`config.mk`:
```
export PLATFORM = ihp-sg13g2
export DESIGN_NAME = voice_scheduler
export DESIGN_NICKNAME = d
export VERILOG_FILES = /design/src/rtl/voice_sched_pkg.sv /design/src/rtl/sample_tick_gen.sv /design/src/rtl/voice_scheduler.sv
export SDC_FILE = /design/constraint.sdc
export NUM_CORES = 1
export LEC_CHECK = 0
export ABC_AREA = 1
export BUFFER_PORTS_ARGS = -buffer_cell sg13g2_buf_4
export CORE_ASPECT_RATIO = 0.8
export CORE_MARGIN = 24
export CORE_UTILIZATION = 45
export CTS_CLUSTER_SIZE = 7
export DETAILED_ROUTE_END_ITERATION = 12
export HOLD_SLACK_MARGIN = 0.02
export PLACE_DENSITY = 0.67
export SKIP_LAST_GASP = 1
export SYNTH_ARGS = -nofsm -noshare
export SYNTH_HDL_FRONTEND = slang
export SYNTH_SLANG_ARGS = --single-unit
```
`constraint.sdc`:
```
create_clock -name clk_i -period 3.2 [get_ports clk_i]
set_input_delay 0.64 -clock clk_i [delete_from_list [all_inputs] [get_ports clk_i]]
set_output_delay 0.64 -clock clk_i [all_outputs]
set_load 0.03 [all_outputs]
```
`src/rtl/voice_sched_pkg.sv`:
```
`default_nettype none
// ============================================================================
//  Module      : voice_sched_pkg
//  Description : Shared types and helpers for the voice scheduler: FSM state
//                encoding, accumulator width derivation and the saturating
//                narrow used on the mixed sample.
//  Revision    : 1.0 - initial release
// ============================================================================
package voice_sched_pkg;

    typedef enum logic [1:0] {
        IDLE = 2'd0,
        REQ  = 2'd1,
        SUM  = 2'd2,
        OUT  = 2'd3
    } state_e;

    // Working width for the saturation helper; wide enough for any
    // accumulator this block will be built with.
    localparam int c_sat_w = 64;

    // Accumulator needs log2(voices) growth bits plus one spare so the
    // attenuated/unattenuated sum of full-scale voices never wraps.
    function automatic int acc_width(input int width, input int voices);
        return width + $clog2(voices) + 1;
    endfunction

    // Clamp acc to the signed range of a width-bit sample. Returns the clip
    // bit; the clamped value is returned in the low width bits of value.
    function automatic logic sat_narrow(
        input  logic signed [c_sat_w-1:0] acc,
        input  int                        width,
        output logic signed [c_sat_w-1:0] value
    );
        logic signed [c_sat_w-1:0] max_v;
        logic signed [c_sat_w-1:0] min_v;
        logic                      clip;
        max_v = (64'sd1 <<< (width - 1)) - 64'sd1;
        min_v = ~max_v;
        value = acc;
        clip  = 1'b0;
        if (acc > max_v) begin
            value = max_v;
            clip  = 1'b1;
        end else if (acc < min_v) begin
            value = min_v;
            clip  = 1'b1;
        end
        return clip;
    endfunction

endpackage
`default_nettype wire

```
`src/rtl/sample_tick_gen.sv`:
```
`default_nettype none
// ============================================================================
//  Module      : sample_tick_gen
//  Description : Free-running sample-period counter. Counts
//                0..TICK_PERIOD-1, wraps, and flags the last count as the
//                sample tick. Never stalls.
//  Revision    : 1.0 - initial release
// ============================================================================
module sample_tick_gen
    import voice_sched_pkg::*;
#(
    parameter int TICK_PERIOD = 384
) (
    input  logic clk_i,
    input  logic reset_n_i,
    output logic tick_o
);

    localparam int                 c_cnt_w = (TICK_PERIOD > 1) ? $clog2(TICK_PERIOD) : 1;
    localparam logic [c_cnt_w-1:0] c_last  = c_cnt_w'(TICK_PERIOD - 1);

    logic [c_cnt_w-1:0] r_count;

    // Period counter: wraps on the last count.
    always_ff @(posedge clk_i or negedge reset_n_i) begin
        if (!reset_n_i) begin
            r_count <= '0;
        end else if (r_count == c_last) begin
            r_count <= '0;
        end else begin
            r_count <= r_count + c_cnt_w'(1);
        end
    end

    assign tick_o = (r_count == c_last);

endmodule
`default_nettype wire

```
`src/rtl/voice_scheduler.sv`:
```
`default_nettype none
// ============================================================================
//  Module      : voice_scheduler
//  Description : Once per sample period, requests one sample from each
//                enabled voice, sums the captures sequentially in a single
//                accumulator, saturates to sample width and hands the result
//                to the I2S side on a valid/ready handshake. Sticky status
//                flags report voice timeouts, dropped ticks and clipping.
//  Options     : VOICE_SCHED_ATTEN_EN adds atten_i, a 2-bit per-voice
//                arithmetic right shift applied before accumulation.
//  Revision    : 1.0 - initial release
// ============================================================================
module voice_scheduler
    import voice_sched_pkg::*;
#(
    parameter int WIDTH       = 16,
    parameter int VOICES      = 4,
    parameter int TICK_PERIOD = 384,
    parameter int TIMEOUT     = 64
) (
    input  logic                    clk_i,
    input  logic                    reset_n_i,
    input  logic [VOICES-1:0]       enable_i,
`ifdef VOICE_SCHED_ATTEN_EN
    input  logic [2*VOICES-1:0]     atten_i,
`endif
    output logic [VOICES-1:0]       voice_ready_o,
    input  logic [VOICES-1:0]       voice_valid_i,
    input  logic [VOICES*WIDTH-1:0] voice_data_i,
    output logic [WIDTH-1:0]        sample_data_o,
    output logic                    sample_valid_o,
    input  logic                    sample_ready_i,
    input  logic                    clear_i,
    output logic                    underrun_o,
    output logic                    overrun_o,
    output logic                    clip_o
);

    localparam int                 c_acc_w    = acc_width(WIDTH, VOICES);
    localparam int                 c_idx_w    = (VOICES > 1) ? $clog2(VOICES) : 1;
    localparam int                 c_to_w     = (TIMEOUT > 1) ? $clog2(TIMEOUT) : 1;
    localparam logic [c_idx_w-1:0] c_idx_last = c_idx_w'(VOICES - 1);
    localparam logic [c_to_w-1:0]  c_to_last  = c_to_w'(TIMEOUT - 1);

    state_e                     r_state;
    state_e                     w_state_next;
    logic                       w_tick;
    logic [VOICES-1:0]          r_en_q;
    logic [VOICES-1:0]          r_captured;
    logic [c_to_w-1:0]          r_to_cnt;
    logic [c_idx_w-1:0]         r_idx;
    logic signed [c_acc_w-1:0]  r_acc;
    logic [VOICES-1:0]          w_xfer;
    logic                       w_all_done;
    logic                       w_timeout;
    logic                       w_req_exit;
    logic                       w_sum_last;
    logic [VOICES*WIDTH-1:0]    w_hold_flat;
    logic signed [WIDTH-1:0]    w_hold_sel;
    logic [1:0]                 w_shift;
    logic signed [WIDTH-1:0]    w_hold_sh;
    logic signed [c_acc_w-1:0]  w_acc_next;
    logic signed [c_sat_w-1:0]  w_sat_wide;
    logic                       w_sat_clip;
    logic [WIDTH-1:0]           w_sat_data;
    logic [WIDTH-1:0]           r_sample_data;
    logic                       r_sample_valid;
    logic                       r_underrun;
    logic                       r_overrun;
    logic                       r_clip;
    logic                       w_set_underrun;
    logic                       w_set_overrun;
    logic                       w_set_clip;

    sample_tick_gen #(
        .TICK_PERIOD (TICK_PERIOD)
    ) u_tick (
        .clk_i     (clk_i),
        .reset_n_i (reset_n_i),
        .tick_o    (w_tick)
    );

    // ------------------------------------------------------------------
    // Request / capture handshake
    // ------------------------------------------------------------------
    assign voice_ready_o = (r_state == REQ) ? (r_en_q & ~r_captured) : '0;
    assign w_xfer        = voice_ready_o & voice_valid_i;
    // Same-cycle captures count, so a voice that answers on the last
    // outstanding request lets REQ exit without an extra cycle.
    assign w_all_done    = &(r_captured | w_xfer | ~r_en_q);
    assign w_timeout     = (r_to_cnt == c_to_last);
    assign w_req_exit    = (r_state == REQ) && (w_all_done || w_timeout);
    assign w_sum_last    = (r_state == SUM) && (r_idx == c_idx_last);

    // ------------------------------------------------------------------
    // Sequential sum datapath
    // ------------------------------------------------------------------
    assign w_hold_sel = w_hold_flat[r_idx*WIDTH +: WIDTH];

`ifdef VOICE_SCHED_ATTEN_EN
    logic [2*VOICES-1:0] r_atten;

    // Attenuation is frozen for the whole sample, like the enables.
    always_ff @(posedge clk_i or negedge reset_n_i) begin
        if (!reset_n_i) begin
            r_atten <= '0;
        end else if (r_state == IDLE && w_tick) begin
            r_atten <= atten_i;
        end
    end

    assign w_shift = r_atten[{r_idx, 1'b0} +: 2];
`else
    assign w_shift = 2'd0;
`endif

    assign w_hold_sh  = w_hold_sel >>> w_shift;
    assign w_acc_next = r_acc + c_acc_w'(w_hold_sh);

    // Saturate the final accumulator value down to sample width.
    always_comb begin
        w_sat_wide = '0;
        w_sat_clip = sat_narrow(c_sat_w'(w_acc_next), WIDTH, w_sat_wide);
    end

    assign w_sat_data = WIDTH'(w_sat_wide);

    // ------------------------------------------------------------------
    // Per-voice hold registers: zeroed at sample start so disabled and
    // timed-out voices contribute nothing.
    // ------------------------------------------------------------------
    generate
        for (genvar v = 0; v < VOICES; v++) begin : g_voice
            logic [WIDTH-1:0] r_hold;

            // Capture voice v on its ready/valid transfer.
            always_ff @(posedge clk_i or negedge reset_n_i) begin
                if (!reset_n_i) begin
                    r_hold <= '0;
                end else if (r_state == IDLE && w_tick) begin
                    r_hold <= '0;
                end else if (w_xfer[v]) begin
                    r_hold <= voice_data_i[v*WIDTH +: WIDTH];
                end
            end

            assign w_hold_flat[v*WIDTH +: WIDTH] = r_hold;
        end
    endgenerate

    // ------------------------------------------------------------------
    // FSM
    // ------------------------------------------------------------------
    // State register.
    always_ff @(posedge clk_i or negedge reset_n_i) begin
        if (!reset_n_i) begin
            r_state <= IDLE;
        end else begin
            r_state <= w_state_next;
        end
    end

    // Next-state decode; ticks outside IDLE are simply not acted on.
    always_comb begin
        w_state_next = r_state;
        case (r_state)
            IDLE:    if (w_tick)                            w_state_next = REQ;
            REQ:     if (w_req_exit)                        w_state_next = SUM;
            SUM:     if (w_sum_last)                        w_state_next = OUT;
            OUT:     if (r_sample_valid && sample_ready_i)  w_state_next = IDLE;
            default:                                        w_state_next = IDLE;
        endcase
    end

    // Per-sample request bookkeeping: latch enables, track captures and
    // the REQ timeout.
    always_ff @(posedge clk_i or negedge reset_n_i) begin
        if (!reset_n_i) begin
            r_en_q     <= '0;
            r_captured <= '0;
            r_to_cnt   <= '0;
        end else begin
            case (r_state)
                IDLE: begin
                    if (w_tick) begin
                        r_en_q     <= enable_i;
                        r_captured <= '0;
                        r_to_cnt   <= '0;
                    end
                end
                REQ: begin
                    r_captured <= r_captured | w_xfer;
                    r_to_cnt   <= r_to_cnt + c_to_w'(1);
                end
                default: ;
            endcase
        end
    end

    // Accumulator and voice index: cleared on REQ exit, one voice per SUM cycle.
    always_ff @(posedge clk_i or negedge reset_n_i) begin
        if (!reset_n_i) begin
            r_acc <= '0;
            r_idx <= '0;
        end else if (w_req_exit) begin
            r_acc <= '0;
            r_idx <= '0;
        end else if (r_state == SUM) begin
            r_acc <= w_acc_next;
            r_idx <= r_idx + c_idx_w'(1);
        end
    end

    // Output holding register: loaded on the last SUM cycle, held until taken.
    always_ff @(posedge clk_i or negedge reset_n_i) begin
        if (!reset_n_i) begin
            r_sample_data  <= '0;
            r_sample_valid <= 1'b0;
        end else if (w_sum_last) begin
            r_sample_data  <= w_sat_data;
            r_sample_valid <= 1'b1;
        end else if (r_state == OUT && r_sample_valid && sample_ready_i) begin
            r_sample_valid <= 1'b0;
        end
    end

    // ------------------------------------------------------------------
    // Sticky status flags: a set in the same cycle as clear_i wins.
    // ------------------------------------------------------------------
    assign w_set_underrun = w_req_exit && !w_all_done;
    assign w_set_overrun  = w_tick && (r_state != IDLE);
    assign w_set_clip     = w_sum_last && w_sat_clip;

    // Flag registers.
    always_ff @(posedge clk_i or negedge reset_n_i) begin
        if (!reset_n_i) begin
            r_underrun <= 1'b0;
            r_overrun  <= 1'b0;
            r_clip     <= 1'b0;
        end else begin
            r_underrun <= w_set_underrun | (r_underrun & ~clear_i);
            r_overrun  <= w_set_overrun  | (r_overrun  & ~clear_i);
            r_clip     <= w_set_clip     | (r_clip     & ~clear_i);
        end
    end

    assign sample_data_o  = r_sample_data;
    assign sample_valid_o = r_sample_valid;
    assign underrun_o     = r_underrun;
    assign overrun_o      = r_overrun;
    assign clip_o         = r_clip;

endmodule
`default_nettype wire

```
=== Yosys cells after proc, flatten, opt, wreduce, memory -nomap -nowiden ===
Index checks and enable logic that the tools add are counted.

* Bits in registers: 130
* Bits of input ports: 76
* Output and inout port bits: 24

* Add/subtract/negate cells: 4
* $lt $le $gt $ge: 2
* Equal/unequal tests: 10
* Shift-type cells: 1
* Mux-type cells: 29
* Bitwise operators: 13
* Reductions and logical operators: 24

{| class="wikitable"
|+ Operator list
! cell !! count
|-
| two-way mux 16 bit || 10
|-
| variable part select 64 x 7 -> 16 bit || 1
|-
| two-way mux 19 bit || 2
|-
| adder 19 x 16 -> 19 bit || 1
|-
| > comparator 19 x 16 -> 1 bit, second input constant || 1
|-
| less-than comparator 19 x 16 -> 1 bit, second input constant || 1
|-
| nonzero test 2 bit || 8
|-
| two-way mux 2 bit || 6
|-
| one-hot mux 6 bit (2 select lines) || 1
|-
| adder 9 x 1 -> 9 bit, second input constant || 1
|-
| equality test 9 bit, second input constant || 1
|-
| logical AND 1 bit || 9
|-
| two-way mux 9 bit || 1
|-
| bitwise AND 4 bit || 2
|-
| two-way mux 4 bit || 2
|-
| != test 2 bit, second input constant || 4
|-
| inverter 4 bit || 2
|-
| bitwise OR 4 bit || 2
|-
| one-hot mux 2 bit (4 select lines) || 1
|-
| one-hot mux 4 bit (2 select lines) || 1
|-
| AND reduction 4 bit || 2
|-
| adder 6 x 1 -> 6 bit, second input constant || 1
|-
| equality test 2 bit, second input constant || 3
|-
| equality test 6 bit, second input constant || 1
|-
| 11 further kinds || 19
|}

=== Longest topological paths before layout ===
Gate-level depths: netlist (run 1).

* Word-level depth: 11
* Mapped depth: 32

=== By module ===
From an unflattened synthesis (run 1), not the netlist that was laid out.

* Cell total of the unflattened synthesis: 776
* Area, all modules: 11820.6 um^2

{| class="wikitable"
|+ By module, submodules not included
! module !! times used !! cells each !! area each (um^2) !! sequential area each (um^2)
|-
| voice_scheduler || 1 || 742 || 11138.4 || 5927.6
|-
| sample_tick_gen || 1 || 34 || 682.2 || 440.9
|}

=== Least setup slack after synthesis (run 1) ===
OpenSTA, ideal clock, no wires.

* Kind: flip-flop to flip-flop
* Start: register r_idx[0]
* End: register r_sample_data[9], in the netlist sample_data_o[9]
* Library setup time: 0.121 ns
* Arrival: 2.160 ns
* Data required time: 3.079 ns
* Path slack: 0.919 ns
* Cell stages (with the launch flop): 32
* Period minus slack after synthesis: 2.281 ns
* Path through: dfrbpq_1 -> buf_16 -> nand2_2 -> nor2_2 -> nor2_1 -> nand2_2 -> nand2_2 -> o21ai_1 -> nand2_2 -> nand2_2 -> nand2_2 -> nand3_1 -> nand3_1 -> nand2_2 -> nand3_1 -> nand2_2 -> nand2_2 -> nand2_2 -> nand2_2 -> nand2_2 -> nand2_2 -> nand2_2 -> nand2_2 -> nand2_2 -> xor2_1 -> inv_1 -> nor2b_2 -> nand2_1 -> nand2_2 -> buf_8 -> nand2_1 -> a21oi_2

* Cells in the longest elaborated chain, start to end: 5
* Elaborated cells between the ends (all ways): 8
* Classes of those cells: 1 x add/sub; 2 x order compare; 1 x eq/ne; 1 x shift; 2 x mux; 1 x reduce/logical

{| class="wikitable"
|+ Ends and longest elaborated chain
! item !! line !! source
|-
| start, declared || voice_scheduler.sv:51 || <nowiki>logic [c_idx_w-1:0] r_idx;</nowiki>
|-
| start signal, assigned || voice_scheduler.sv:210 || <nowiki>r_idx <= r_idx + c_idx_w'(1);</nowiki>
|-
| variable part select 64 x 7 -> 16 bit || voice_scheduler.sv:98 || <nowiki>assign w_hold_sel = w_hold_flat[r_idx*WIDTH +: WIDTH];</nowiki>
|-
| adder 19 x 16 -> 19 bit || voice_scheduler.sv:118 || <nowiki>assign w_acc_next = r_acc + c_acc_w'(w_hold_sh);</nowiki>
|-
| less-than comparator 19 x 16 -> 1 bit || voice_sched_pkg.sv:45 || <nowiki>end else if (acc < min_v) begin</nowiki>
|-
| two-way mux 16 bit || voice_sched_pkg.sv:45 ||
|-
| two-way mux 16 bit || voice_sched_pkg.sv:42 || <nowiki>if (acc > max_v) begin</nowiki>
|-
| end signal, assigned || voice_scheduler.sv:220 || <nowiki>r_sample_data <= w_sat_data;</nowiki>
|-
| end, declared || voice_scheduler.sv:66 || <nowiki>logic [WIDTH-1:0] r_sample_data;</nowiki>
|}

Several ways; a longest one is shown, not always the timed one.
A chain may end at the register's enable or synchronous reset.

=== Worst setup path after layout (run 1) ===
* Start: register r_idx[0]
* End: register r_sample_data[7], in the netlist sample_data_o[7]

Same word-level chain as after synthesis.

==> results.cfg, run 1 <==
[status]
status = finished with violations
violations = fanout limit

[logic_synthesis]
synth_area_leaders = dfrbpq_1 54%, nand2_1 10%, o21ai_1 9.1%, inv_1 5.2%, nor2_1 3.1%
synth.distinct_cells = 26
yosysSeqAreaShare_pct = 53.91
syn_avg_cell_area_um2 = 15.32
syn_nets = 847
ys_seq_elements = 130
yosys_warnings = 1
yosys.area.top_type = dfrbpq_1
synth_cells = 771
synth_top_area_share_pct = 53.91
syn_area_mm2 = 0.01181

[clocking]
clock_latency_ns = 0.38
clk_pin_slew_ns = 0.03
cts_buffers = 49
clkSinkCount = 130
root_buffer = buf_8
cts_max_level = 5
cts_buffer_depth = 3
tritoncts = built

[die]
dieArea_mm2 = 0.04421
taps = 0
core_mm2 = 0.02531
ios = 100
chipWidth_um = 229.2
num_rows = 37
initial_core_util_pct = 46.68
die_y_um = 192.9

[critical_path]
crit_type = reg2reg
worstSetupStartpointType = flop
crit_top_cell = nand2_2
critPathArrivalTime_ns = 3.08
max_stage_delay_ns = 0.24
reg2reg_setup_slack_ns = 0.37
slowest_stage = dfrbpq_1
end_kind = flop
r2r_end = sample_data_o[7]
reg2reg_from = r_idx[0]
required_ns = 3.45
r2r_cells = 32
timing.critical_path.from = r_idx[0]
path_max_fanout = 8

[global_routing]
antenna_found_initial = 0
grt-ovfl-total = 0
grt_pass1_wl_um = 37660
grt_start_max_net_pins = 17
grt_use_total_pct = 7.465
grt_pass1_vias = 5904

[sta]
max_freq_ghz = 0.3532
worst_pin_slew_ns = 0.3335
finalSetupTns_ns = 0
period_needed_ns = 2.832
setup_viol = 0
rsz0062_at_grt = no
drv_fanout = 1
skew_ns = 0.01271
finalCritPeriodShare_pct = 88.49
relSlewSlack_pct = 86.70
finalHoldViolCount = 0
slew_viol_final = 0

[job]
cap_viol_max_count = 0

[final_layout]
area_delta_synth_final_pct = 26.02
antenna_cells = 0
multi_input_area_mm2 = 0.004500
n_fill_cell = 1294
drive_above_1_share_pct = 19.79
final_cells = 955
final_util_pct = 58.82
regArea_mm2 = 0.006369
nets = 1031

[power]
p_per_area_mw_per_mm2 = 549.2
p_leak_uw = 0.7743
total_power_uw = 8177
ir_drop_uv = 9148

[drt]
dr_wl_metal3_um = 12060
vias = 5422
drc_errors = 0
wl_metal4_um = 487
ant_nets = 0
first_iter_violations = 297
firstDrtPassIters = 4
routed_wl_um = 23950
top_layer = Metal4
via_per_inst = 5.677
drt-metal2-wl_um = 11400
wl_per_cell_um = 25.08

[hold_path]
min_path_type = reg2reg
holdPathEnd = u_tick.r_count[0]
hold_path_depth = 1
worstHoldStart = u_tick.r_count[0]

[placed_design]
gp_congestion = 0.5260
port_buffers = 99
place_inst = 904
dpl.hpwl_um = 19280
==> how the worst max path moves through the flow <==
| stage | end | cells after the start |
|---|---|---|
| 2_1_floorplan | sample_data_o[9] | 31 |
| 3_3_place_gp | sample_data_o[9] | 32 |
| 3_5_place_dp | sample_data_o[7] | 32 |
| 4_1_cts | sample_data_o[7] | 32 |
| 5_1_grt | sample_data_o[8] | 32 |
| 6_report | sample_data_o[7] | 32 |
==> where the power goes <==
| part | total, uW | switching (uW) | internal [uW] |
|---|---|---|---|
| logic | 2780 | 1760 | 1020 |
| clock network | 2080 | 597 | 1480 |
| registers | 3310 | 221 | 3090 |
==> repair_timing <==
item / in CTS / in global routing
gates resized for setup: 0 / 1
hold buffers: 0 / 0
setup buffers: 0 / 0
setup endpoints to repair: 0 / 8
==> cell type report <==
class | count | share of cell area (%)
repair buffers | 157 | 12.49
multi-input cells | 501 | 30.23
clock inverters | 2 | 0.07313
flip-flops and latches | 130 | 42.78
inverters | 116 | 4.327
clock buffers | 49 | 10.10
==> cell usage after synthesis, drive strengths merged <==
cell and number:
a21oi 48, xnor2 15, o21ai 118, and2 5
inv 116, nor2 54, nor3 6, nor2b 10
buf 24, dfrbpq 130, nand3b 2, nand2b 11
nand2 185, nand3 17, xor2 13, a221oi 12
a22oi 5
==> flip-flops by register name, indices dropped and copies added (netlist names) <==
name	cells
sample_valid_o	1
r_to_cnt	6
r_state	2
r_en_q	4
r_captured	4
g_voice.r_hold	64
r_idx	2
underrun_o	1
clip_o	1
overrun_o	1
sample_data_o	16
u_tick.r_count	9
r_acc	19
==> worst max-delay path, delay by kind of cell, from the launching register on <==
kind / cells / cell delay [ns]
flip-flops: 1 / 0.24
AO/OA/AOI/OAI: 3 / 0.43
buffers and inverters: 3 / 0.42
AND/OR/NAND/NOR: 26 / 1.60
==> metrics by stage <==
step / setup slack [ns] / hold WS (ns) / instance area, um^2
after floorplan: 0.9186 / 0.2460 / 11810
after global placement: 0.4831 / 0.2547 / 13370
after detailed placement: 0.3336 / 0.2618 / 13370
after CTS: 0.3205 / 0.2680 / 14890
after global routing: 0.04520 / 0.2748 / 14890
final: 0.3684 / 0.2652 / 14890
==> layer usage <==
metal | GRT usage (%) | vias to the layer above
Metal1 | - | 2945
Metal2 | 16.62 | 2379
Metal3 | 13.52 | 98
Metal4 | 0 | 0
Metal5 | 0 | -
==> cell usage in the layout, fill, tap and decap left out, drive strengths merged, types with 6 or more instances in the layout <==
master / synthesis / routed
nand3: 17 / 17
a221oi: 12 / 12
nand2b: 11 / 11
dfrbpq: 130 / 130
inv: 116 / 118
a21oi: 48 / 48
nor2b: 10 / 10
xnor2: 15 / 15
nor2: 54 / 54
xor2: 13 / 13
nor3: 6 / 6
nand2: 185 / 185
o21ai: 118 / 118
buf: 24 / 206
==> cell families (layout without fill, tap and decap cells) <==
| group | count (synthesis) | in the layout | synth area share (%) |
|---|---|---|---|
| simple gates | 290 | 290 | 19.46 |
| compound gates | 183 | 183 | 15.19 |
| buf+inv | 140 | 324 | 8.002 |
| flops | 130 | 130 | 53.91 |
| xor+xnor | 28 | 28 | 3.440 |
No activity file was read; power rests on OpenSTA's default activity.
==> inputs of run 2 (changes only) <==
Settings changed: PLACE_DENSITY 0.67 to not set, PLACE_DENSITY_LB_ADDON set to 0.1, SLEW_MARGIN set to 20.
==> results.cfg, run 2 (same netlist as run 1, synthesis figures left out) <==
[job]
cap_viol_max_count = 0

[sta]
period_needed_ns = 2.884
finalCritPeriodShare_pct = 90.12
slew_viol_final = 0
relSlewSlack_pct = 87.24
rsz0062_at_grt = no
finalHoldViolCount = 0
setup_viol = 0
worst_pin_slew_ns = 0.3201
drv_fanout = 1
max_freq_ghz = 0.3468
finalSetupTns_ns = 0
skew_ns = 0.01063

[placed_design]
dpl.hpwl_um = 19050
port_buffers = 99
dpl-instance-area_mm2 = 0.01335
place_inst = 901
gp_congestion = 0.5052

[final_layout]
drive_above_1_share_pct = 19.75
largest_register_ffs = 64
final_cell_mix = 163 x nand2_1, 130 x dfrbpq_1, 118 x o21ai_1, 115 x inv_1, 99 x buf_4
finalInstanceArea_mm2 = 0.01486
nets = 1028
antenna_cells = 0
regMostFlops = g_voice.r_hold
mostFrequentLayoutCell = nand2_1
final_cells = 952
area_delta_synth_final_pct = 25.82

[global_routing]
grt_use_total_pct = 7.568
antenna_found_initial = 0
grt_pass1_wl_um = 38180
grt_start_max_net_pins = 17
grt-ovfl-total = 0
grt_pass1_vias = 5848

[clocking]
clkSinkCount = 130
root_buffer = buf_8
post_cts_resized = 0
cts_max_level = 5
cts_buffer_depth = 3
clock_latency_ns = 0.37
cts_setup_buffers = 0
ctsHoldBuffers = 0
tritoncts = built
cts_buffers = 49
clk_pin_slew_ns = 0.03

[drt]
wl_per_cell_um = 25.08
dr_wl_metal3_um = 11900
first_iter_violations = 244
vias = 5351
firstDrtPassIters = 4
routed_wl_um = 23880
ant_nets = 0
drt-metal2-wl_um = 11840
wl_metal4_um = 132
via_per_inst = 5.621
drc_errors = 0

[die]
die_y_um = 192.9
taps = 0
dieArea_mm2 = 0.04421
core_mm2 = 0.02531
chipWidth_um = 229.2
ios = 100
initial_core_util_pct = 46.68
num_rows = 37

[critical_path]
reg2reg_from = r_idx[0]
required_ns = 3.44
slowest_stage = buf_1
crit_type = reg2reg
path_max_fanout = 8
critPathArrivalTime_ns = 3.13
max_stage_delay_ns = 0.25
crit_top_cell = nand2_2
r2r_end = sample_data_o[11]
critPathTopFamily = simple AND/OR/NAND/NOR gates
worstSetupStartpointType = flop
reg2reg_setup_slack_ns = 0.32
r2r_cells = 27
timing.critical_path.from = r_idx[0]
worst-path-buf-inv = 2
end_kind = flop

[power]
ir_drop_uv = 12960
p_per_area_mw_per_mm2 = 547.6
p_leak_uw = 0.7588

[hold_path]
holdPathEnd = u_tick.r_count[0]
min_path_type = reg2reg
worstHoldStart = u_tick.r_count[0]
hold_path_depth = 1

[status]
status = finished with violations
violations = fanout limit
==> run 2: final cells by class <==
cell class                 count  area (um^2)
fill                        1366        10450
sequential                   130         6369
multi-input combinational    501         4500
timing repair buffer         154         1836
clock buffer                  49         1504
inverter                     116        644.1
clock inverter                 2        10.89
==> run 2: worst max path at each step <==
stage,endpoint,cells after the start
after floorplan,sample_data_o[9],31
after global placement,sample_data_o[12],31
after detailed placement,sample_data_o[11],29
after CTS,sample_data_o[11],29
after global routing,sample_data_o[11],29
final,sample_data_o[11],27
==> run 2: worst register-to-register path, delay by kind of cell, from the launching register on <==
family | cells | stage delay, ns
xor gates and xnor gates | 1 | 0.16
AOI/OAI and AO/OA | 3 | 0.38
DFF | 1 | 0.23
buffers and inverters | 2 | 0.40
and+or+nand+nor | 21 | 1.60
==> run 2: report_power, final <==
part / switching [uW] / internal (uW)
Sequential: 219 / 3090
Combinational: 1740 / 1020
Clock: 590 / 1480
Total: 2550 / 5590
==> run 2: layer usage <==
layer	global-route usage (%)	vias up	share of wire (%)
Metal3	13.74	29	50
Metal2	16.81	2380	50
Metal5	0	-	0
Metal4	0	0	0.55
Metal1	-	2942	-
==> run 2: through the flow <==
stage / hold slack [ns] / utilization, % / power [uW] / setup WS [ns]
after floorplan: 0.2460 / - / 5368 / 0.9186
after global placement: 0.2553 / 52.74 / 6018 / 0.4852
after detailed placement: 0.2645 / 52.74 / 6091 / 0.3634
after CTS: 0.2720 / 58.73 / 8187 / 0.3216
after global routing: 0.2876 / 58.73 / 8679 / 0.05478
final: 0.2658 / 58.73 / 8139 / 0.3162
==> inputs of run 3 (changes only) <==
Clock period 3.2 ns to 2.85 ns, I/O delays scaled along.
==> results.cfg, run 3 (same netlist as run 1, synthesis figures left out) <==
[status]
status = finished with violations
violations = fanout limit

[global_routing]
grt_use_total_pct = 7.432
grt_pass1_vias = 5866
grt-ovfl-total = 0
grt_pass1_wl_um = 37750
grt_start_max_net_pins = 17
antenna_found_initial = 0

[clocking]
clock_latency_ns = 0.38
cts_max_level = 5
cts_buffer_depth = 3
clkSinkCount = 130
ctsHoldBuffers = 0
cts_buffers = 49
tritoncts = built
clk_pin_slew_ns = 0.02
root_buffer = buf_8

[critical_path]
required_ns = 3.09
max_stage_delay_ns = 0.24
crit_top_cell = nand2_2
reg2reg_from = r_idx[0]
timing.critical_path.from = r_idx[0]
end_kind = flop
path_max_fanout = 8
slowest_stage = dfrbpq_2
crit_type = reg2reg
worstSetupStartpointType = flop
critPathArrivalTime_ns = 2.81

[sta]
finalHoldViolCount = 0
fin_ws_ns = 0.2845
slew_viol_final = 0
relSlewSlack_pct = 88.36
drv_fanout = 1
hold_ws_ns = 0.2679
rsz0062_at_grt = no
finalSetupTns_ns = 0
max_freq_ghz = 0.3898
skew_ns = 0.01746
setup_viol = 0
finalCritPeriodShare_pct = 90.02
worst_pin_slew_ns = 0.2918
period_needed_ns = 2.565

[die]
chipWidth_um = 229.2
die_y_um = 192.9
dieArea_mm2 = 0.04421
core_mm2 = 0.02531
taps = 0
initial_core_util_pct = 46.68
ios = 100
num_rows = 37

[power]
total_power_uw = 9200
ir_drop_uv = 8311
p_per_area_mw_per_mm2 = 613.6
p_leak_uw = 0.7555

[final_layout]
regMostFlops = g_voice.r_hold
area_delta_synth_final_pct = 26.92
drive_above_1_share_pct = 20.54
antenna_cells = 0
mostFrequentLayoutCell = nand2_1
final_cell_mix = 163 x nand2_1, 128 x dfrbpq_1, 118 x o21ai_1, 115 x inv_1, 101 x buf_4
n_fill_cell = 1350
largest_register_ffs = 64
multi_input_area_mm2 = 0.004500
regArea_mm2 = 0.006372
nets = 1040

[drt]
vias = 5420
ant_nets = 0
wl_per_cell_um = 24.78
via_per_inst = 5.622
firstDrtPassIters = 4
first_iter_violations = 185
routed_wl_um = 23890
drc_errors = 0
drt-metal2-wl_um = 12020
wl_metal4_um = 238
dr_wl_metal3_um = 11630

[hold_path]
worstHoldStart = u_tick.r_count[0]
min_path_type = reg2reg

[placed_design]
gp_congestion = 0.4967
dpl.hpwl_um = 19190
port_buffers = 99
place_ws_ns = 0.07411

[job]
cap_viol_max_count = 0
[run 3: final cells by class]
| class | instances | share of cell area, % |
|---|---|---|
| Timing Repair Buffer | 166 | 13.09 |
| Clock inverter | 2 | 0.07260 |
| Sequential cell | 130 | 42.50 |
| Clock buffer | 49 | 10.03 |
| Inverter | 116 | 4.296 |
| Multi-Input combinational cell | 501 | 30.01 |
[run 3: repair_timing]
action | in CTS | in global routing
setup endpoints to repair | 0 | 16
setup buffers | 0 | 9
resized for setup | 0 | 9
[run 3: metal layers]
| layer | vias to the layer above | share of wire, % | track usage [%] |
|---|---|---|---|
| Metal1 | 2954 | - | - |
| Metal5 | - | 0 | 0 |
| Metal4 | 0 | 1.0 | 0 |
| Metal2 | 2410 | 50 | 17.00 |
| Metal3 | 56 | 49 | 13.11 |
[run 3: where the power goes]
group          internal (uW)  switching [uW]
clock                   1660             660
combinational           1190            1970
sequential              3480             242
total                   6330            2870
[run 3: worst max-delay path: cells and delay by family, from the launching register on]
kind                   cells  cell delay [ns]
buffers and inverters      2             0.26
AO/OA/AOI/OAI              3             0.27
XOR/XNOR                   1             0.14
AND/OR/NAND/NOR           22             1.51
flip-flops                 1             0.24
[run 3: worst paths after layout]
path	end	slack, ns	depth (start not counted)
setup / recovery	sample_data_o[8]	0.28	28
hold reg to reg	u_tick.r_count[0]	0.27	1
min in group asynchronous	g_voice[0].r_hold[5]	0.55	2
setup reg to reg	sample_data_o[8]	0.28	28
max in group asynchronous	sample_data_o[4]	1.64	4
hold / removal	u_tick.r_count[0]	0.27	1
[run 3: per-stage QoR]
step                util (%)  instance area, um^2  std cells
global placement       52.88                13380        904
finish                 59.24                14990        964
global route           59.24                14990        964
CTS                    58.86                14900        955
detailed placement     52.88                13380        904
floorplan                  -                11810        771
